## config.mk

```make
export PLATFORM = ihp-sg13g2
export DESIGN_NAME = issue_bus_arbiter_flat
export DESIGN_NICKNAME = d
export VERILOG_FILES = /design/src/rtl/issue_bus_arbiter_pkg.sv /design/src/rtl/issue_bus_arbiter_if.sv /design/src/rtl/issue_bus_arbiter_rr_grant_select.sv /design/src/rtl/issue_bus_arbiter.sv /design/src/flat_wrapper.sv
export SDC_FILE = /design/constraint.sdc
export NUM_CORES = 1
export LEC_CHECK = 0
export BUFFER_PORTS_ARGS = -buffer_cell sg13g2_buf_2
export CAP_MARGIN = 20
export CORE_AREA = 18 18 304 307
export CTS_CLUSTER_SIZE = 8
export DETAILED_ROUTE_END_ITERATION = 8
export DIE_AREA = 0 0 322 325
export GPL_TIMING_DRIVEN = 0
export MAX_ROUTING_LAYER = Metal4
export PLACE_DENSITY = 0.79
export RECOVER_POWER = 100
export REMOVE_ABC_BUFFERS = 1
export SLEW_MARGIN = 20
export SYNTH_ARGS = -nofsm -noshare
export SYNTH_HDL_FRONTEND = slang
export SYNTH_SLANG_ARGS = --single-unit
```

## constraint.sdc

```tcl
create_clock -name clk -period 2.9 [get_ports clk]
set_clock_uncertainty 0.2 [all_clocks]
set_input_delay 0.435 -clock clk [delete_from_list [all_inputs] [get_ports clk]]
set_output_delay 0.435 -clock clk [all_outputs]
set_load 0.1 [all_outputs]
```

## src/rtl/issue_bus_arbiter_pkg.sv

```systemverilog
// Shared types for the multi-channel issue stage: packet layout, its cleared
// value, and the instruction enums that the execution combos and ROB decode.
package issue_bus_arbiter_pkg;

   localparam int XLEN  = 32;
   localparam int REG_W = 5;

   typedef enum logic [3:0] {
      UNKNOWN = 4'd0,
      ADD     = 4'd1,
      SUB     = 4'd2,
      LOAD    = 4'd3,
      STORE   = 4'd4,
      BEQ     = 4'd5,
      JAL     = 4'd6,
      MUL     = 4'd7
   } instr_name_e;

   typedef enum logic [2:0] {
      XX     = 3'd0,
      ALU    = 3'd1,
      MEM    = 3'd2,
      BRANCH = 3'd3,
      MULDIV = 3'd4
   } instr_type_e;

   typedef struct packed {
      logic [REG_W-1:0] rd;
      logic [REG_W-1:0] rs1;
      logic [REG_W-1:0] rs2;
   } registers_t;

   typedef logic [3:0] flag_vector_t;

   typedef struct packed {
      logic [XLEN-1:0] address;
      logic [XLEN-1:0] immediate;
      logic [XLEN-1:0] data_1;
      logic [XLEN-1:0] data_2;
      logic            valid_1;
      logic            valid_2;
      instr_name_e     instr_name;
      instr_type_e     instr_type;
      registers_t      regs;
      flag_vector_t    flags;
   } issue_pkt_t;

   localparam issue_pkt_t ISSUE_PKT_CLEAR = '{
      address:    '0,
      immediate:  '0,
      data_1:     '0,
      data_2:     '0,
      valid_1:    1'b0,
      valid_2:    1'b0,
      instr_name: UNKNOWN,
      instr_type: XX,
      regs:       '0,
      flags:      '0
   };

endpackage

```

## src/rtl/issue_bus_arbiter_if.sv

```systemverilog
// Request side (stations) and bus side (execution combos / ROB) of the issue stage.
// master: the arbiter; slave: the stations and bus consumers around it.
interface issue_bus_arbiter_if #(
   parameter int SRC_COUNT = 4,
   parameter int BUS_COUNT = 2
);
   import issue_bus_arbiter_pkg::*;

   localparam int CNT_W = $clog2(BUS_COUNT + 1);

   logic [SRC_COUNT-1:0] req_valid;
   issue_pkt_t           req_pkt [SRC_COUNT];
   logic [SRC_COUNT-1:0] req_grant;
   logic [BUS_COUNT-1:0] bus_valid;
   issue_pkt_t           bus_pkt [BUS_COUNT];
   logic [BUS_COUNT-1:0] bus_ready;
   logic [CNT_W-1:0]     issue_count;

   modport master (
      input  req_valid, req_pkt, bus_ready,
      output req_grant, bus_valid, bus_pkt, issue_count
   );

   modport slave (
      output req_valid, req_pkt, bus_ready,
      input  req_grant, bus_valid, bus_pkt, issue_count
   );

endinterface

```

## src/rtl/issue_bus_arbiter_rr_grant_select.sv

```systemverilog
// N-way priority encoder that starts its scan at ptr and wraps, returning the
// first min(limit, M) requesting indices in scan order plus a one-hot-per-winner
// grant vector. Generic so other arbiters can reuse it.
module rr_grant_select #(
   parameter int N     = 4,
   parameter int M     = 2,
   parameter int IDX_W = (N > 1) ? $clog2(N) : 1,
   parameter int CNT_W = $clog2(M + 1)
) (
   input  logic [N-1:0]     req,
   input  logic [IDX_W-1:0] ptr,
   input  logic [CNT_W-1:0] limit,
   output logic [N-1:0]     grant,
   output logic [IDX_W-1:0] sel_idx [M],
   output logic [CNT_W-1:0] sel_cnt
);

   logic [IDX_W:0]   sum;
   logic [IDX_W-1:0] pos;

   // walk requesters in rotated order and keep the winners in the order found
   always_comb begin
      sum     = '0;
      pos     = '0;
      grant   = '0;
      sel_cnt = '0;
      for (int m = 0; m < M; m++) begin
         sel_idx[m] = '0;
      end
      for (int k = 0; k < N; k++) begin
         sum = {1'b0, ptr} + (IDX_W + 1)'(k);
         if (sum >= (IDX_W + 1)'(N)) begin
            sum = sum - (IDX_W + 1)'(N);
         end
         pos = sum[IDX_W-1:0];
         if (req[pos] && (sel_cnt < limit) && (sel_cnt < CNT_W'(M))) begin
            grant[pos] = 1'b1;
            for (int m = 0; m < M; m++) begin
               if (CNT_W'(m) == sel_cnt) begin
                  sel_idx[m] = pos;
               end
            end
            sel_cnt = sel_cnt + CNT_W'(1);
         end
      end
   end

endmodule

```

## src/rtl/issue_bus_arbiter.sv

```systemverilog
// Multi-channel issue stage. Each cycle the stations that win arbitration are
// paired with free output buses (k-th winner -> k-th lowest free bus) and their
// packets are registered onto those buses for the following cycle.
module issue_bus_arbiter
   import issue_bus_arbiter_pkg::*;
#(
   parameter int SRC_COUNT = 4,
   parameter int BUS_COUNT = 2,
   parameter int RR_EN     = 1
) (
   input  logic                clk,
   input  logic                reset,
   input  logic                flush,
   issue_bus_arbiter_if.master bus
);

   localparam int PTR_W = (SRC_COUNT > 1) ? $clog2(SRC_COUNT) : 1;
   localparam int CNT_W = $clog2(BUS_COUNT + 1);

   logic                 block_issue;
   logic [SRC_COUNT-1:0] req_live;
   logic [BUS_COUNT-1:0] bus_free;
   logic [CNT_W-1:0]     free_cnt;
   logic [PTR_W-1:0]     rr_ptr;
   logic [PTR_W-1:0]     rr_ptr_nxt;
   logic [PTR_W-1:0]     scan_ptr;
   logic [SRC_COUNT-1:0] grant;
   logic [PTR_W-1:0]     sel_idx [BUS_COUNT];
   logic [CNT_W-1:0]     sel_cnt;
   logic [CNT_W-1:0]     slot;
   logic [BUS_COUNT-1:0] load;
   logic [PTR_W-1:0]     load_src [BUS_COUNT];
   logic [BUS_COUNT-1:0] bus_valid_q;
   issue_pkt_t           bus_pkt_q [BUS_COUNT];

   // a bus can accept a new packet when it is empty or its current one leaves now;
   // reset and flush suppress every request so nothing is granted or captured
   always_comb begin
      block_issue = reset | flush;
      req_live    = block_issue ? '0 : bus.req_valid;
      scan_ptr    = (RR_EN != 0) ? rr_ptr : '0;
      bus_free    = ~bus_valid_q | bus.bus_ready;
      free_cnt    = '0;
      for (int b = 0; b < BUS_COUNT; b++) begin
         free_cnt = free_cnt + CNT_W'(bus_free[b]);
      end
   end

   rr_grant_select #(
      .N     (SRC_COUNT),
      .M     (BUS_COUNT),
      .IDX_W (PTR_W),
      .CNT_W (CNT_W)
   ) u_sel (
      .req     (req_live),
      .ptr     (scan_ptr),
      .limit   (free_cnt),
      .grant   (grant),
      .sel_idx (sel_idx),
      .sel_cnt (sel_cnt)
   );

   // pair the winners, in priority order, with free buses in ascending index order
   always_comb begin
      slot = '0;
      load = '0;
      for (int b = 0; b < BUS_COUNT; b++) begin
         load_src[b] = '0;
      end
      for (int b = 0; b < BUS_COUNT; b++) begin
         if (bus_free[b]) begin
            for (int m = 0; m < BUS_COUNT; m++) begin
               if ((CNT_W'(m) == slot) && (slot < sel_cnt)) begin
                  load[b]     = 1'b1;
                  load_src[b] = sel_idx[m];
               end
            end
            slot = slot + CNT_W'(1);
         end
      end
   end

   // next scan start is just past the lowest-priority winner of this cycle
   always_comb begin
      rr_ptr_nxt = rr_ptr;
      if (RR_EN == 0) begin
         rr_ptr_nxt = '0;
      end else if (sel_cnt != '0) begin
         for (int m = 0; m < BUS_COUNT; m++) begin
            if (CNT_W'(m) == (sel_cnt - CNT_W'(1))) begin
               rr_ptr_nxt = (sel_idx[m] == PTR_W'(SRC_COUNT - 1)) ? '0 : sel_idx[m] + PTR_W'(1);
            end
         end
      end
   end

   // output bus registers and priority pointer; a full bus not taken holds its packet
   always_ff @(posedge clk) begin
      if (reset) begin
         rr_ptr <= '0;
         for (int b = 0; b < BUS_COUNT; b++) begin
            bus_valid_q[b] <= 1'b0;
            bus_pkt_q[b]   <= ISSUE_PKT_CLEAR;
         end
      end else begin
         rr_ptr <= rr_ptr_nxt;
         for (int b = 0; b < BUS_COUNT; b++) begin
            if (flush) begin
               bus_valid_q[b] <= 1'b0;
               bus_pkt_q[b]   <= ISSUE_PKT_CLEAR;
            end else if (bus_free[b]) begin
               bus_valid_q[b] <= load[b];
               bus_pkt_q[b]   <= load[b] ? bus.req_pkt[load_src[b]] : ISSUE_PKT_CLEAR;
            end
         end
      end
   end

   assign bus.req_grant   = grant;
   assign bus.issue_count = sel_cnt;
   assign bus.bus_valid   = bus_valid_q;
   assign bus.bus_pkt     = bus_pkt_q;

endmodule
```

## src/flat_wrapper.sv

```systemverilog
// flat-port wrapper written by rule: the top's interface ports become plain ports
module issue_bus_arbiter_flat import issue_bus_arbiter_pkg::*;
#(
   parameter int SRC_COUNT = 4,
   parameter int BUS_COUNT = 2,
   parameter int RR_EN     = 1
)
  (clk, reset, flush, bus_req_valid, bus_req_pkt, bus_bus_ready, bus_req_grant, bus_bus_valid, bus_bus_pkt, bus_issue_count);
  issue_bus_arbiter_if #(.SRC_COUNT(SRC_COUNT), .BUS_COUNT(BUS_COUNT)) bus_i ();
  input  logic clk;
  input  logic reset;
  input  logic flush;
  input wire logic [$bits(bus_i.req_valid)-1:0] bus_req_valid;
  input wire logic [$bits(bus_i.req_pkt)-1:0] bus_req_pkt;
  input wire logic [$bits(bus_i.bus_ready)-1:0] bus_bus_ready;
  output wire logic [$bits(bus_i.req_grant)-1:0] bus_req_grant;
  output wire logic [$bits(bus_i.bus_valid)-1:0] bus_bus_valid;
  output wire logic [$bits(bus_i.bus_pkt)-1:0] bus_bus_pkt;
  output wire logic [$bits(bus_i.issue_count)-1:0] bus_issue_count;
  assign bus_i.req_valid = bus_req_valid;
  assign bus_i.req_pkt = {>>{bus_req_pkt}};
  assign bus_i.bus_ready = bus_bus_ready;
  assign bus_req_grant = bus_i.req_grant;
  assign bus_bus_valid = bus_i.bus_valid;
  assign bus_bus_pkt = {>>{bus_i.bus_pkt}};
  assign bus_issue_count = bus_i.issue_count;
  issue_bus_arbiter #(.SRC_COUNT(SRC_COUNT), .BUS_COUNT(BUS_COUNT), .RR_EN(RR_EN)) u_core (.clk(clk), .reset(reset), .flush(flush), .bus(bus_i));
endmodule
```

# ---- Word-level counts from Yosys, hierarchy flattened
# Cells that the tools add are included.
# W data, S select, Z words.
dict set report op_classes {
  addsub 14
  n_lt_le_gt_ge 23
  eq_ne 7
  mux 62
  n_bitwise 8
  reduce_logical 22
}
# cell count
set op_table {}
lappend op_table {{$mux W156} 6}
lappend op_table {{$bmux W156 S2} 2}
lappend op_table {{$mux W2} 23}
lappend op_table {{$mux W4} 8}
lappend op_table {{$ge A3 B3 Y1 const B} 5}
lappend op_table {{$mux W1} 15}
lappend op_table {{$logic_and A1 B1 Y1} 13}
lappend op_table {{$lt A2 B3 Y1 const B} 4}
lappend op_table {{$or A4 B4 Y4} 3}
lappend op_table {{$add A2 B1 Y2 const B} 5}
lappend op_table {{$logic_not A2 Y1} 5}
lappend op_table {{$sub A2 B1 Y2 const B} 5}
lappend op_table {{$bmux W1 S2} 4}
lappend op_table {{$demux W1 S2} 4}
lappend op_table {{$eq A1 B2 Y1 const A} 4}
lappend op_table {{$ge A2 B1 Y1 const B} 4}
lappend op_table {{$add A2 B2 Y3 const B} 2}
lappend op_table {{$lt A2 B2 Y1} 3}
lappend op_table {{$lt A2 B2 Y1 const B} 3}
lappend op_table {{$not A2 Y3} 2}
lappend op_table {{$eq A2 B2 Y1 const B} 2}
lappend op_table {{$lt A1 B2 Y1 const A} 2}
lappend op_table {{$reduce_bool A2 Y1} 2}
lappend op_table {{$add A2 B1 Y3 const B} 1}
lappend op_table {{9 further kinds} 9}
dict set report word_totals {
  regBits 316
  out_inout_bits 320
  wordCells 163
}

# ---- Depth between registers and ports, before layout
# Gate-level depths: netlist (run 1).
dict set report logic_depth {
  word_depth 28
  depth_mapped 17
  ltp_nobuf 9
}

# ---- By module
# A second synthesis (run 1) with hierarchy kept.
dict set report unflattened {
  cells_unflattened 2595
  hier_area_um2 41168.3
}
# mod n_inst cells_per_inst area_each_um2 seq_area_each_um2
set modules_own_cells {}
lappend modules_own_cells {issue_bus_arbiter 1 2495 40034.7 15480.5}
lappend modules_own_cells {rr_grant_select 1 100 1133.7 0.0}

# ---- Worst setup path before layout (run 1)
# OpenSTA, ideal clock, no wires.
dict set report synth_timing {
  path_type {input to output}
  from {in bus_req_valid[0]}
  to {out bus_req_grant[3]}
  arrival_time_ps 2139
  required_ps 2265
  path_slack_ps 126
  stages 11
  n_path_buf 3
  cell_sequence {buf_2 -> mux2_1 -> and3_1 -> buf_2 -> o21ai_1 -> o21ai_1 -> buf_2 -> a21oi_2 -> and2_1 -> a21oi_1 -> o21ai_1}
}
dict set report synth_via {
  elab_chain_cells 17
  elab_cells_between_ends 34
  cone_classes {2 x add/sub; 6 x order compare; 16 x mux; 3 x bitwise; 7 x reduce/logical}
}
# item line_no
set synth_rtl {}
lappend synth_rtl {{start: declaration} flat_wrapper.sv:13} ;# input wire logic [$bits(bus_i.req_valid)-1:0] bus_req_valid;
lappend synth_rtl {{$mux W4 (*)} issue_bus_arbiter.sv:40} ;# req_live = block_issue ? '0 : bus.req_valid;
lappend synth_rtl {{$bmux W1 S2} issue_bus_arbiter_rr_grant_select.sv:36} ;# if (req[pos] && (sel_cnt < limit) && (sel_cnt < CNT_W'(M))) begin
lappend synth_rtl {{$mux W1 (implied by the code)} issue_bus_arbiter_rr_grant_select.sv:36}
lappend synth_rtl {{$logic_and A1 B1 Y1} issue_bus_arbiter_rr_grant_select.sv:36}
lappend synth_rtl {{$mux W1} issue_bus_arbiter_rr_grant_select.sv:36}
lappend synth_rtl {{$lt A2 B2 Y1} issue_bus_arbiter_rr_grant_select.sv:36}
lappend synth_rtl {{$logic_and A1 B1 Y1 (2 in series)} issue_bus_arbiter_rr_grant_select.sv:36}
lappend synth_rtl {{$mux W2} issue_bus_arbiter_rr_grant_select.sv:36}
lappend synth_rtl {{$lt A2 B2 Y1} issue_bus_arbiter_rr_grant_select.sv:36}
lappend synth_rtl {{$logic_and A1 B1 Y1 (2 in series)} issue_bus_arbiter_rr_grant_select.sv:36}
lappend synth_rtl {{$mux W2} issue_bus_arbiter_rr_grant_select.sv:36}
lappend synth_rtl {{$lt A2 B2 Y1} issue_bus_arbiter_rr_grant_select.sv:36}
lappend synth_rtl {{$logic_and A1 B1 Y1 (2 in series)} issue_bus_arbiter_rr_grant_select.sv:36}
lappend synth_rtl {{$mux W4 (*)} issue_bus_arbiter_rr_grant_select.sv:36}
lappend synth_rtl {{end: declaration} flat_wrapper.sv:16} ;# output wire logic [$bits(bus_i.req_grant)-1:0] bus_req_grant;
# Every way passes the cells marked *; elsewhere a longest branch is shown, timed or not. The select of a mux whose other input is x is not followed.

# ---- Final worst setup path (run 1)
dict set report layout_timing {
  from {reg u_core.rr_ptr[0]}
  to {reg u_core.bus_pkt_q, in the netlist u_core.bus.bus_pkt[157]}
}
dict set report layout_via {
  elab_chain_cells 26
  elab_cells_between_ends 63
  cone_classes {10 x add/sub; 11 x order compare; 31 x mux; 1 x bitwise; 10 x reduce/logical}
}
# item line_no
set layout_rtl {}
lappend layout_rtl {{start: declaration} issue_bus_arbiter.sv:24} ;# logic [PTR_W-1:0] rr_ptr;
lappend layout_rtl {{start signal: assignment} issue_bus_arbiter.sv:106} ;# rr_ptr <= rr_ptr_nxt;
lappend layout_rtl {{$ge A2 B3 Y1 or $sub A2 B1 Y2 (tied branches)} {issue_bus_arbiter_rr_grant_select.sv:32, issue_bus_arbiter_rr_grant_select.sv:33}}
lappend layout_rtl {{$mux W2} issue_bus_arbiter_rr_grant_select.sv:32} ;# if (sum >= (IDX_W + 1)'(N)) begin
lappend layout_rtl {{$bmux W1 S2} issue_bus_arbiter_rr_grant_select.sv:36}
lappend layout_rtl {{$mux W1 (implied by the code)} issue_bus_arbiter_rr_grant_select.sv:36}
lappend layout_rtl {{$logic_and A1 B1 Y1} issue_bus_arbiter_rr_grant_select.sv:36}
lappend layout_rtl {{$mux W1} issue_bus_arbiter_rr_grant_select.sv:36}
lappend layout_rtl {{$lt A2 B2 Y1} issue_bus_arbiter_rr_grant_select.sv:36}
lappend layout_rtl {{$logic_and A1 B1 Y1 (2 in series)} issue_bus_arbiter_rr_grant_select.sv:36}
lappend layout_rtl {{(+8 left out)} -}
lappend layout_rtl {{$mux W2} issue_bus_arbiter_rr_grant_select.sv:36}
lappend layout_rtl {{$lt A1 B2 Y1} issue_bus_arbiter.sv:73} ;# if ((CNT_W'(m) == slot) && (slot < sel_cnt)) begin
lappend layout_rtl {{$mux W2} issue_bus_arbiter.sv:73}
lappend layout_rtl {{$mux W2} issue_bus_arbiter.sv:71} ;# if (bus_free[b]) begin
lappend layout_rtl {{$not A2 Y3 (implied by the code)} issue_bus_arbiter.sv:113} ;# bus_pkt_q[b] <= load[b] ? bus.req_pkt[load_src[b]] : ISSUE_PKT_CLEAR;
lappend layout_rtl {{$bmux W156 S2} issue_bus_arbiter.sv:113}
lappend layout_rtl {{$mux W156 (implied by the code) (2 in series)} issue_bus_arbiter.sv:113}
lappend layout_rtl {{$mux W156 (*)} issue_bus_arbiter.sv:113}
lappend layout_rtl {{end signal: indexed assignment} issue_bus_arbiter.sv:113}
lappend layout_rtl {{end: declaration} issue_bus_arbiter.sv:34} ;# issue_pkt_t bus_pkt_q [BUS_COUNT];
# Marked as above.
# A chain may end at the register's enable or synchronous reset.

==> impl_metrics.yaml, run 1 <==
layout:
  area_delta_synth_final_pct: 31.91
  drive_above_1_share: 0.2135
  diodes: 0
  final_cell_mix: "715 x buf_2, 559 x buf_1, 484 x o21ai_1"
  fillCellCount: 4359
  finalInstanceArea_um2: 52380
  nNetsFinal: 4521
  final_common_cell: "buf_2"
  fin_cells: 3887
routing:
  first_iter_violations: 2117
  wl_metal4_um: 13270
  drt_pre_antenna_iters: 5
  wl_metal2_um: 62320
  avgViaCountPerCell: 6.243
  vias: 24270
  wire_per_inst_um: 37.00
  drc_errors: 0
  ant_nets: 0
  routed_wl_um: 143800
  wl_metal3_um: 68230
power_and_ir_drop:
  total_leakage_power_nw: 2184
  power.density_nw_per_um2: 388.2
  ir_drop_uv: 7851
placement:
  placed_area_um2: 49690
  gp_congestion: 0.8130
  portBuffers: 952
  hpwlAfterDp_um: 118500
  placed_cells: 3791
floorplan:
  initial_core_util: 0.4840
  die_x_um: 322
  nWellTaps: 0
  dieArea_um2: 104700
  fp.dieH_um: 325
  num_io_pins: 953
  core_um2: 82050
  num_rows: 76
worst_setup_path:
  worst_ep_required_time_ns: 2.84
  startpoint: "u_core.rr_ptr[0]"
  cp.arrival_ns: 2.82
  crit_fanout: 8
  critPathKind: "flop to flop"
  cp-end-kind: "flop"
  reg2reg_from: "u_core.rr_ptr[0]"
  worstSetupStartpointType: "flop"
sta:
  drv_fanout: 0
  final_hold_viol_count: 0
  fin_crit_ns: 2.882
  slew_viol_final: 0
  setup_viol: 0
  rsz0062_at_grt: "yes"
  worst_pin_slew_ns: 0.5567
  max_clock_freq_mhz: 346.9
  fin_crit_sh: 0.9939
  hold_slack_ns: 0.07745
  max_slew_margin: 0.7780
global_routing:
  grt_pass1_wl_um: 197700
  grt_antenna_before_repair: 0
  overflow: 0
  grt_max_degree: 9
  grt_pass1_vias: 23720
  gr-usage-all-layers: 0.2332
synth:
  syn-cell-area_um2: 39710
  avgSynthCellArea_um2: 16.37
  ys_types: 35
  synth_top_flop_cell: "dfrbpq_1"
  synth-seq-cells: 316
  synth_top_area_frac: 0.3899
  synth_cells: 2425
  synth_top_area_cell: "dfrbpq_1"
  ys_top_cells_by_area: "dfrbpq_1 39%, mux2_1 22%, o21ai_1 11%"
  yosysSeqAreaShare: 0.3899
  ys_warn_count: 1
clocking:
  cts.sinks: 316
  tritoncts: "built"
  clk_latency_ns: 0.27
  cts_buffers: 49
  cts_root_buf: "buf_16"
  cts-htree-levels: 3
  cts_buffer_depth: 3
  clk_pin_slew_ns: 0.03
hold_path:
  hold_path_class: "flop to flop"
  hold_path.startpoint: "u_core.bus.bus_pkt[255]"
status:
  outcome: "finished, final reports clean"
flow_run:
  drv_cap: 0
-- worst max-delay path: stages, from the launching register on --
cell and delay (ns):
dfrbpq_2 0.20, buf_8 0.10, buf_8 0.09, mux2_2 0.20
and3_2 0.11, o21ai_1 0.15, buf_4 0.17, o21ai_1 0.11
a221oi_1 0.22, buf_1 0.12, o21ai_1 0.12, nand2_2 0.06
buf_1 0.08, buf_4 0.11, buf_1 0.15, buf_1 0.17
buf_1 0.19, o21ai_1 0.09, o21ai_1 0.11
-- report_power, final --
| group | total [mW] | internal, mW | switching, mW |
|---|---|---|---|
| Sequential | 7.05 | 6.82 | 0.236 |
| Combinational | 9.41 | 3.24 | 6.17 |
| Clock | 3.87 | 2.46 | 1.40 |
| Total | 20.3 | 12.5 | 7.81 |
-- cell families (layout without fill, tap and decap cells) --
family          after synthesis  count (layout)  share of synthesized area
simple gates                719             719                     0.1423
other cells                   1             316                  0.0001828
compound gates              669             669                     0.1611
flops                       316             316                     0.3899
mux                         477             477                     0.2195
xor+xnor                      6               6                   0.002194
buf+inv                     237            1384                    0.08482
-- worst paths after layout --
kind	endpoint	slack [ns]	depth (start not counted)
max	u_core.bus.bus_pkt[157]	0.02	18
min	u_core.bus.bus_pkt[255]	0.08	2
max reg2reg	u_core.bus.bus_pkt[157]	0.02	18
min reg2reg	u_core.bus.bus_pkt[255]	0.08	2
-- timing repair --
item / 4_1_cts / 5_1_grt
setup endpoints to repair: 317 / 312
hold buffers: 0 / 0
pin swaps: 15 / 24
setup buffers: 28 / 24
resized for setup: 90 / 106
-- sequential cells by signal, indices dropped and copies added (netlist names) --
signal,flops
u_core.bus.bus_pkt,312
u_core.bus.bus_valid,2
u_core.rr_ptr,2
-- cell usage after synthesis, types with 11 or more instances --
library cell  count
o21ai_1         484
a22oi_1         158
mux2_1          474
and2_1           11
a21oi_1          18
buf_2            95
buf_16           28
nand3_1          14
buf_4            38
nor2_1           23
nand2_1         483
buf_1            59
dfrbpq_1        316
or2_1           157
-- cell type report --
cell class	count	area [um2]	share of cell area
tie	316	2293	0.04378
multi-input combinational	1871	20880	0.3987
clock inverter	1	10.89	0.0002078
timing repair buffer	1326	11440	0.2185
sequential	316	15480	0.2956
clock buffer	49	2223	0.04243
inverter	8	43.55	0.0008313
-- routing by layer --
layer	global-route usage	vias to the layer above	share of wire
Metal3	0.2875	1500	0.47
Metal2	0.3796	11360	0.43
Metal4	0.01959	0	0.092
Metal1	-	11400	-
Metal5	-	-	0
-- stage by stage --
stage	setup WS, ns	util	TNS, ns	total power, mW
2_1_floorplan	-14.79	-	-3483.18	15.39
3_3_place_gp	-22.35	0.5766	-5860.13	16.23
3_5_place_dp	-1.511	0.6056	-309.18	15.87
4_1_cts	0.004430	0.6382	0	19.92
5_1_grt	-0.07272	0.6384	-4.398	20.98
6_report	0.01773	0.6384	0	20.33
Note: power is estimated with default switching activity, not from simulation.
==> inputs of run 2 (changes only) <==
--- a/config.mk
+++ b/config.mk
@@ -5,7 +5,7 @@
 export SDC_FILE = /design/constraint.sdc
 export NUM_CORES = 1
 export LEC_CHECK = 0
-export BUFFER_PORTS_ARGS = -buffer_cell sg13g2_buf_2
+export BUFFER_PORTS_ARGS = -buffer_cell sg13g2_buf_4
 export CAP_MARGIN = 20
 export CORE_AREA = 18 18 304 307
 export CTS_CLUSTER_SIZE = 8
==> run 2 against run 1 <==
Net effect: sequential share of layout area down 1.8 points; final cell count down 0.15%; sequential power about the same; first-iteration DRC count up 6.8%.
==> impl_metrics.yaml, run 2 (synthesized netlist as in run 1, its figures left out) <==
status:
  outcome: "finished, final reports clean"
floorplan:
  fp.dieH_um: 325
  initial_core_util: 0.4840
  nWellTaps: 0
  core_um2: 82050
  num_rows: 76
  num_io_pins: 953
  die_x_um: 322
  dieArea_um2: 104700
worst_setup_path:
  worstSetupStartpointType: "flop"
  cp.arrival_ns: 2.80
  rr_endpoint: "u_core.bus.bus_pkt[109]"
  crit_fanout: 8
  cp-end-kind: "flop"
  slowest_delay_ns: 0.27
  crit_path_cell_trace: "xor2_1, and3_1, o21ai_1, buf_4, o21ai_1, a221oi_1, nor3_1, buf_4, buf_2, buf_2, buf_2, mux2_1, a22oi_1, nand2_1"
  crit_end: "u_core.bus.bus_pkt[109]"
  critPathKind: "flop to flop"
  r2r_cells: 14
  reg2reg_from: "u_core.rr_ptr[1]"
  rrSetupSlack_ns: 0.05
  critPathSlowestCell: "dfrbpq_1"
  startpoint: "u_core.rr_ptr[1]"
  worst_ep_required_time_ns: 2.86
  cpMostUsedCell: "buf_2"
global_routing:
  overflow: 0
  grt_pass1_wl_um: 214900
  grt_pass1_vias: 24200
  grt_max_degree: 9
  grt_antenna_before_repair: 0
  gr-usage-all-layers: 0.2537
power_and_ir_drop:
  total_leakage_power_nw: 2097
  ir_drop_uv: 16820
  total_power_mw: 20.49
  power.density_nw_per_um2: 368.0
layout:
  final_cell_mix: "668 x buf_4, 535 x buf_1, 484 x o21ai_1"
  drive_above_1_share: 0.2180
  area_delta_synth_final_pct: 40.21
  fillCellCount: 3952
  diodes: 0
  final_common_cell: "buf_4"
  nNetsFinal: 4515
  multi_input_area_um2: 20870
  final_util: 0.6786
  finalInstanceArea_um2: 55680
  register_area_um2: 15480
  largest_reg_flops: 312
routing:
  ant_nets: 0
  avgViaCountPerCell: 6.414
  vias: 24890
  drt_pre_antenna_iters: 8
  routed_wl_um: 154800
  first_iter_violations: 2260
  wire_per_inst_um: 39.89
  drc_errors: 0
sta:
  slew_viol_final: 0
  worst_pin_slew_ns: 0.6038
  fin_tns_setup_ns: 0
  rsz0062_at_grt: "yes"
  max_clock_freq_mhz: 351.1
  max_slew_margin: 0.7592
  drv_fanout: 0
  setup_viol: 0
  final_hold_viol_count: 0
  fin_crit_sh: 0.9821
  hold_slack_ns: 0.07739
  fin_crit_ns: 2.848
clocking:
  clk_pin_slew_ns: 0.03
  cts-htree-levels: 3
  cts_root_buf: "buf_16"
  cts_buffer_depth: 3
  clk_latency_ns: 0.27
  tritoncts: "built"
  holdBufCountCts: 0
  cts.sinks: 316
  cts_buffers: 49
placement:
  hpwlAfterDp_um: 129600
  portBuffers: 952
  placed_area_um2: 54930
  gp_congestion: 0.8207
flow_run:
  drv_cap: 0
hold_path:
  hold_path_class: "flop to flop"
[run 2: cell types whose count changed in the layout (fill, tap and decap cells not counted), moves of 11 or more]
cell   change
buf_4    +632
buf_8     -11
buf_1     -24
buf_2    -604
[run 2: how the worst min path moves through the flow]
stage,start,depth (start not counted),slack [ns],end
floorplan,u_core.rr_ptr[1],2,0.25,u_core.rr_ptr[1]
global placement,u_core.bus.bus_pkt[310],2,0.07,u_core.bus.bus_pkt[310]
detailed placement,u_core.bus.bus_pkt[305],2,0.08,u_core.bus.bus_pkt[305]
CTS,reset,2,0.07,u_core.rr_ptr[1]
global route,reset,2,0.06,u_core.rr_ptr[1]
finish,u_core.bus.bus_pkt[169],2,0.08,u_core.bus.bus_pkt[169]
[run 2: timing repair]
item / 4_1_cts / 5_1_grt
setup endpoints to repair: 317 / 305
gates cloned: 0 / 0
setup buffers: 8 / 26
pin swaps: 6 / 20
resized for setup: 113 / 80
[run 2: per-layer routing]
metal   global-route usage  wire (um)
Metal5                   -          0
Metal4             0.01930      14740
Metal3              0.3033      71780
Metal2              0.4266      68310
[run 2: area by class of cell]
type                       instances  area share
multi-input combinational       1871      0.3749
tie                              316     0.04119
sequential                       316      0.2781
clock buffer                      49     0.03992
clock inverter                     1   0.0001955
timing repair buffer            1320      0.2649
inverter                           8   0.0007821
[run 2: stage by stage]
step           cells  setup slack (ns)
2_1_floorplan   2511            -14.79
3_3_place_gp    3463            -22.06
3_5_place_dp    3800            -1.015
4_1_cts         3856         0.0009925
5_1_grt         3881           -0.1184
6_report        3881           0.05180
[run 2: power breakdown]
part           switching (mW)  internal [mW]  total (mW)
sequential              0.239           6.82        7.05
clock                    1.40           2.46        3.87
combinational            6.25           3.31        9.56
total                    7.89           12.6        20.5
[run 2: critical path: cells and delay by family (launching register included)]
kind	cells	cell delay (ns)
buffers and inverters	5	0.82
AO/OA/AOI/OAI	4	0.51
multiplexers	1	0.20
XOR/XNOR	1	0.26
flip-flops	1	0.27
AND/OR/NAND/NOR	3	0.45
